File: config.mk
export PLATFORM = asap7
export DESIGN_NAME = rf_write_arbiter
export DESIGN_NICKNAME = d
export VERILOG_FILES = /design/src/rtl/rf_write_arbiter.sv
export SDC_FILE = /design/constraint.sdc
export NUM_CORES = 1
export LEC_CHECK = 0
export ABC_AREA = 1
export BUFFER_PORTS_ARGS = -buffer_cell BUFx2_ASAP7_75t_R
export CORE_ASPECT_RATIO = 1.4
export CORE_MARGIN = 1
export CORE_UTILIZATION = 51
export CORNER = BC
export DETAILED_ROUTE_END_ITERATION = 8
export GPL_TIMING_DRIVEN = 0
export PLACE_DENSITY = 0.93
export SLEW_MARGIN = 10
export SYNTH_ARGS = -nofsm -noshare
export SYNTH_HDL_FRONTEND = slang
export SYNTH_SLANG_ARGS = --single-unit
File: constraint.sdc
# times in ps, capacitances in fF
create_clock -name clk -period 310 [get_ports clk]
set_input_delay 15.5 -clock clk [delete_from_list [all_inputs] [get_ports clk]]
set_output_delay 15.5 -clock clk [all_outputs]
set_load 1 [all_outputs]
File: src/rtl/rf_write_arbiter.sv
// Round-robin arbiter sharing the register-file write port among four requesters.
// Optional build macro RF_ARB_ZERO_FILTER_EN suppresses the write enable for grants to address 0.
module rf_write_arbiter #(
  parameter int DATA_W = 32,
  parameter int ADDR_W = 5
) (
  input  logic                  clk,
  input  logic                  rst,
  input  logic [3:0]            req,
  input  logic [4*ADDR_W-1:0]   req_addr,
  input  logic [4*DATA_W-1:0]   req_data,
  input  logic                  hold,
  output logic [3:0]            gnt,
  output logic [1:0]            sel,
  output logic                  rf_we,
  output logic [ADDR_W-1:0]     rf_wa,
  output logic [DATA_W-1:0]     rf_wd
);

  logic [1:0]        ptr;
  logic [1:0]        win;
  logic [1:0]        idx;
  logic              found;
  logic              grant_ok;
  logic [ADDR_W-1:0] addr_arr [4];
  logic [DATA_W-1:0] data_arr [4];

  for (genvar g = 0; g < 4; g++) begin : g_unpack
    assign addr_arr[g] = req_addr[g*ADDR_W +: ADDR_W];
    assign data_arr[g] = req_data[g*DATA_W +: DATA_W];
  end

  // Search starts at ptr and wraps, so the most recently served requester is tried last.
  always_comb begin
    found = 1'b0;
    win   = ptr;
    idx   = ptr;
    for (int i = 0; i < 4; i++) begin
      idx = ptr + 2'(i);
      if (!found && req[idx]) begin
        found = 1'b1;
        win   = idx;
      end
    end
  end

  assign grant_ok = found && !rst && !hold;
  assign gnt      = grant_ok ? (4'b0001 << win) : 4'b0000;

  always_ff @(posedge clk) begin
    if (rst) begin
      ptr   <= 2'd0;
      sel   <= 2'd0;
      rf_we <= 1'b0;
      rf_wa <= '0;
      rf_wd <= '0;
    end else if (grant_ok) begin
      ptr   <= win + 2'd1;
      sel   <= win;
      rf_wa <= addr_arr[win];
      rf_wd <= data_arr[win];
`ifdef RF_ARB_ZERO_FILTER_EN
      // The grant still consumes the request; only the write to $zero is dropped.
      rf_we <= (addr_arr[win] != '0);
`else
      rf_we <= 1'b1;
`endif
    end else begin
      rf_we <= 1'b0;
    end
  end

endmodule

==> flow_summary.ini, run 1 <==
[run_status]
outcome = finished with violations
violations = setup timing

[floorplanning]
start_util = 0.526
die_area_um2 = 175
die-width_um = 11.5
io_pins = 199
core_area_um2 = 122
fp-row-count = 48
die_h_um = 15.3

[sta]
relSlewSlack = 0.819
hold_slack_ps = 0.577
hold_viol = 0
report.final.slew_viol_count = 0
setup_viol_count_final = 2
fmax_mhz = 3160
rsz0062_at_grt = true
fin_tns_setup_ps = -9.36
fin_crit_ps = 317
finalCritPeriodShare = 1.02
postLayoutSetupSlackWorst_ps = -6.75
worst_pin_slew_ps = 57.8
clock_skew_ps = 2.74

[worst_setup_path]
r2r_cells = 15
r2r_setup_slack_ps = 8
crit_required_ps = 295
critPathMaxFanout = 10
critPathTopFamily = simple AND/OR/NAND/NOR gates
critPathBufInv = 5
crit_path_top_delay_cell = DFFHQNx2
crit_cells = 13
crit_arrival_ps = 301
path_class = reg -> out
critPathLaunchType = register
path_cells = BUFx6f > NAND2x2 > INVx2 > OAI21x1 > NAND2x2 > NOR3x2 > NAND2x1 > NAND3x2 > BUFx6f > NOR2x1 > NAND2x1 > INVx1 > BUFx2
max_stage_delay_ps = 57
endpoint_kind = output pin

[drt]
wl_um = 1980
first_pass_iters = 4
via_per_inst = 6.59
num_vias = 6362
drt_iter0_drc = 110
drc = 0
wl_per_cell_um = 2.05
ant_nets = 0

[min_path]
hp-class = in -> reg
hold_depth = 4

[grt]
use_m3 = 0.312
grt_pass1_vias = 6597
grt.m4_usage = 0.0341
grt_usage = 0.134
grt_pass1_wl_um = 3030
grt_use_m2 = 0.238
top_usage_layer = M3
grt_max_degree = 13
overflow = 0

[finish]
utilization = 0.756
fillCellCount = 558
seq_area_um2 = 12.3
final_nets = 1023
layout-drive-gt1-share = 0.499
fin_area_um2 = 92.1
syn_to_final_growth_pct = 43.7
diodes = 0
layoutNonFillerInstCount = 965
multi_input_area_um2 = 45.6

[power]
powerDensity_nw_per_um2 = 34000
power.leakage_nw = 58.7
ir_worst_vdd_mv = 12.0
p_total_mw = 3.13

[logic_synthesis]
synth_seq_cells = 42
netlist_area_um2 = 64.1
synth-seq-area-share = 0.191
synth_nets = 711
syn_area_per_cell_um2 = 0.115
ys_types = 25
syn_inst = 556
yosys_warnings = 1

[placed_design]
io_buffers = 198
place_ws_ps = 13.2
routabilityCongestion = 0.561
numPlacedInstances = 850
placed_cell_area_um2 = 81.3
hpwl_um = 1500

[clock_network]
cts_sinks = 42
path_clk_slew_ps = 19
tritoncts = done
clk_latency_ps = 43
cts_root_buf = BUFx4
clk_path_buf_depth = 2
cts_htree_levels = 2
cts_buffers = 5

[job]
maxCapViolCount = 0
layout make-up:
class,count,share of cell area
multi-input combinational,409,0.495
timing repair buffer,306,0.247
sequential,42,0.133
buffer,47,0.0573
tap,96,0.0304
inverter,57,0.0286
clock buffer,7,0.00712
clock inverter,1,0.000791
where the power goes:
part | internal (mW) | total, mW | switching (mW)
registers | 0.295 | 0.327 | 0.0322
clock network | 0.0488 | 0.119 | 0.0704
logic | 1.12 | 2.68 | 1.56
total | 1.46 | 3.13 | 1.67
synth_stat cells, drive strengths merged:
library cell	count	area share
AND2	41	0.056
AND3	38	0.052
AO21	39	0.053
AO22	1	0.0020
AOI21	81	0.15
BUF	48	0.067
DFFHQN	42	0.19
INV	57	0.040
NAND2	57	0.085
NAND3	43	0.11
NOR2	18	0.029
NOR3	2	0.0071
OA21	1	0.0016
OAI21	86	0.16
XNOR2	1	0.0025
XOR2	1	0.0025
worst register-to-register path, delay by kind of cell (launching register included):
family | cells | stage delay, ps
flops | 1 | 57
simple gates | 5 | 75
compound gates | 4 | 53
buf+inv | 6 | 111
registers in the layout, summed over array words and instances (netlist names):
name,flops
rf_wd,32
rf_wa,5
ptr,2
sel,2
rf_we,1
final timing paths:
check	startpoint	end
max	ptr[0]$_SDFFE_PP0P_	gnt[1]
min	req_addr[15]	rf_wa[0]$_SDFFE_PP0P_
max reg2reg	ptr[0]$_SDFFE_PP0P_	rf_wd[6]$_SDFFE_PP0P_
min reg2reg	rf_wd[26]$_SDFFE_PP0P_	rf_wd[26]$_SDFFE_PP0P_
kinds of logic (layout without fill, tap and decap cells):
family,Yosys count,in the layout,synth area share
xor+xnor,2,2,0.00500
flops,42,42,0.191
compound gates,208,208,0.361
buf+inv,105,418,0.107
simple gates,199,199,0.337
cell usage in the layout, fill, tap and decap left out, types with 3 or more instances in the layout:
cell and count:
BUFx4f 6, AND2x2 41, NAND3x1 41, OAI21x1 86
AO21x1 39, INVx2 4, NOR2x2 7, DFFHQNx1 41
NAND2x1 45, BUFx3 29, BUFx4 5, NOR2x1 11
BUFx12f 3, NAND2x2 12, BUFx6f 14, INVx1 51
AND3x1 38, AOI21x1 81, BUFx2 302
timing repair:
action                     CTS  global route
hold buffers                85             0
setup buffers               18             4
pin swaps                   12            12
gates resized for setup     26            29
setup endpoints to repair    4            24
hold endpoints to repair    37             0
gates cloned                 1             0
metal layers:
metal / wire, um / part of all wire
M2: 563 / 0.28
M3: 1050 / 0.53
M4: 196 / 0.099
M5: 169 / 0.085
M6: 0 / 0
M7: 0 / 0
No activity file was read; power rests on OpenSTA's default activity.
==> run 2, diff against run 1 <==
CORE_UTILIZATION = 35   (was 51)
PLACE_DENSITY = 0.71   (was 0.93)
==> run 2 against run 1 <==
The flow now finishes without violations; highest routed layer unchanged; combinational power shrank 2%; critical path depth did not move; worst setup slack improved by 8.9 ps.
==> flow_summary.ini, run 2 (same netlist as run 1, synthesis figures left out) <==
[worst_setup_path]
r2r_setup_slack_ps = 4
crit_arrival_ps = 292
critPathLaunchType = register
endpoint_kind = output pin
crit_required_ps = 295
critPathMaxFanout = 10
path_class = reg -> out

[min_path]
hp-class = in -> reg

[clock_network]
tritoncts = done
cts_htree_levels = 2
cts_root_buf = BUFx4
path_clk_slew_ps = 19
cts_buffers = 5
cts_sinks = 42
clk_path_buf_depth = 2
clk_latency_ps = 44

[floorplanning]
fp-row-count = 59
die-width_um = 13.4
core_area_um2 = 182
start_util = 0.353
die_h_um = 18.0
io_pins = 199
die_area_um2 = 242

[finish]
layout-drive-gt1-share = 0.498
layout_common_cells = BUFx2, OAI21x1, AOI21x1
top_regs = rf_wd x32, rf_wa x5
final_nets = 1024
diodes = 0
utilization = 0.508
syn_to_final_growth_pct = 43.7
layoutNonFillerInstCount = 987
final_common_cell = BUFx2
fillCellCount = 1056
fin_area_um2 = 92.1
top_register = rf_wd
largest_register_ffs = 32

[sta]
hold_viol = 0
finalCritPeriodShare = 0.993
hold_slack_ps = 2.55
report.final.slew_viol_count = 0
worst_pin_slew_ps = 58.0
fin_tns_setup_ps = 0
clock_skew_ps = 2.52
postLayoutSetupSlackWorst_ps = 2.12
rsz0062_at_grt = true
setup_viol_count_final = 0
fmax_mhz = 3250
relSlewSlack = 0.819
fin_crit_ps = 308

[grt]
grt_pass1_wl_um = 2980
grt_max_degree = 12
overflow = 0
grt_usage = 0.0979
grt_pass1_vias = 6324

[placed_design]
routabilityCongestion = 0.542
io_buffers = 198
hpwl_um = 1490
place_ws_ps = 9.48
numPlacedInstances = 872
placed_cell_area_um2 = 82.0

[power]
powerDensity_nw_per_um2 = 33300
ir_worst_vdd_mv = 10.2
p_total_mw = 3.07
power.leakage_nw = 57.6

[drt]
num_vias = 6075
first_pass_iters = 3
drt_iter0_drc = 64
drc = 0
ant_nets = 0
wl_per_cell_um = 1.94
wl_um = 1920
via_per_inst = 6.16

[run_status]
outcome = complete, no violations

[job]
maxCapViolCount = 0
-- run 2: cell count changes in the layout (fill, tap and decap cells not counted), sizes merged --
cell	delta
INV	-1
BUF	+1
-- run 2: layout make-up --
cell class,instances,area [um2],share of cell area
buffer,48,5.03,0.0546
clock buffer,7,0.656,0.00712
inverter,57,2.64,0.0286
multi-input combinational,409,45.5,0.494
sequential,42,12.3,0.133
tap,118,3.44,0.0373
timing repair buffer,306,22.6,0.245
-- run 2: critical path: stages, from the launching register on --
cell and delay (ps):
DFFHQNx2 55, BUFx6f 23, NAND2x2 15, INVx2 8, OAI21x1 13, NAND2x2 14
NOR3x2 17, NAND2x1 14, NAND3x2 19, BUFx6f 19, NOR2x1 13, NAND2x1 12
INVx1 6, BUFx2 14
-- run 2: worst paths after layout --
kind | endpoint | startpoint | cells past startpoint
worst max register to register | rf_wd[9]$_SDFFE_PP0P_ | ptr[0]$_SDFFE_PP0P_ | 16
worst max-delay path | gnt[1] | ptr[0]$_SDFFE_PP0P_ | 13
worst min-delay path | rf_wd[2]$_SDFFE_PP0P_ | req_data[66] | 4
worst min register to register | sel[0]$_SDFFE_PP0P_ | sel[0]$_SDFFE_PP0P_ | 2
-- run 2: power by group --
| part | total (mW) | switching, mW | internal (mW) | leakage (nW) |
|---|---|---|---|---|
| registers | 0.324 | 0.0296 | 0.295 | 6.85 |
| clock network | 0.117 | 0.0695 | 0.0471 | 0.468 |
| logic | 2.63 | 1.54 | 1.09 | 50.3 |
-- run 2: what timing repair did --
| item | 4_1_cts | 5_1_grt |
|---|---|---|
| hold endpoints to repair | 37 | 1 |
| hold buffers | 88 | 1 |
| pin swaps | 14 | 7 |
| resized for setup | 31 | 9 |
| setup buffers | 17 | 2 |
| endpoints found under the setup margin | 4 | 25 |
-- run 2: metal layers --
metal	track usage	up-vias	wire length, um
M5	0.0412	0	148
M1	-	2477	-
M6	0	0	0
M7	0	-	0
M2	0.189	3130	650
M3	0.220	331	983
M4	0.0230	137	134
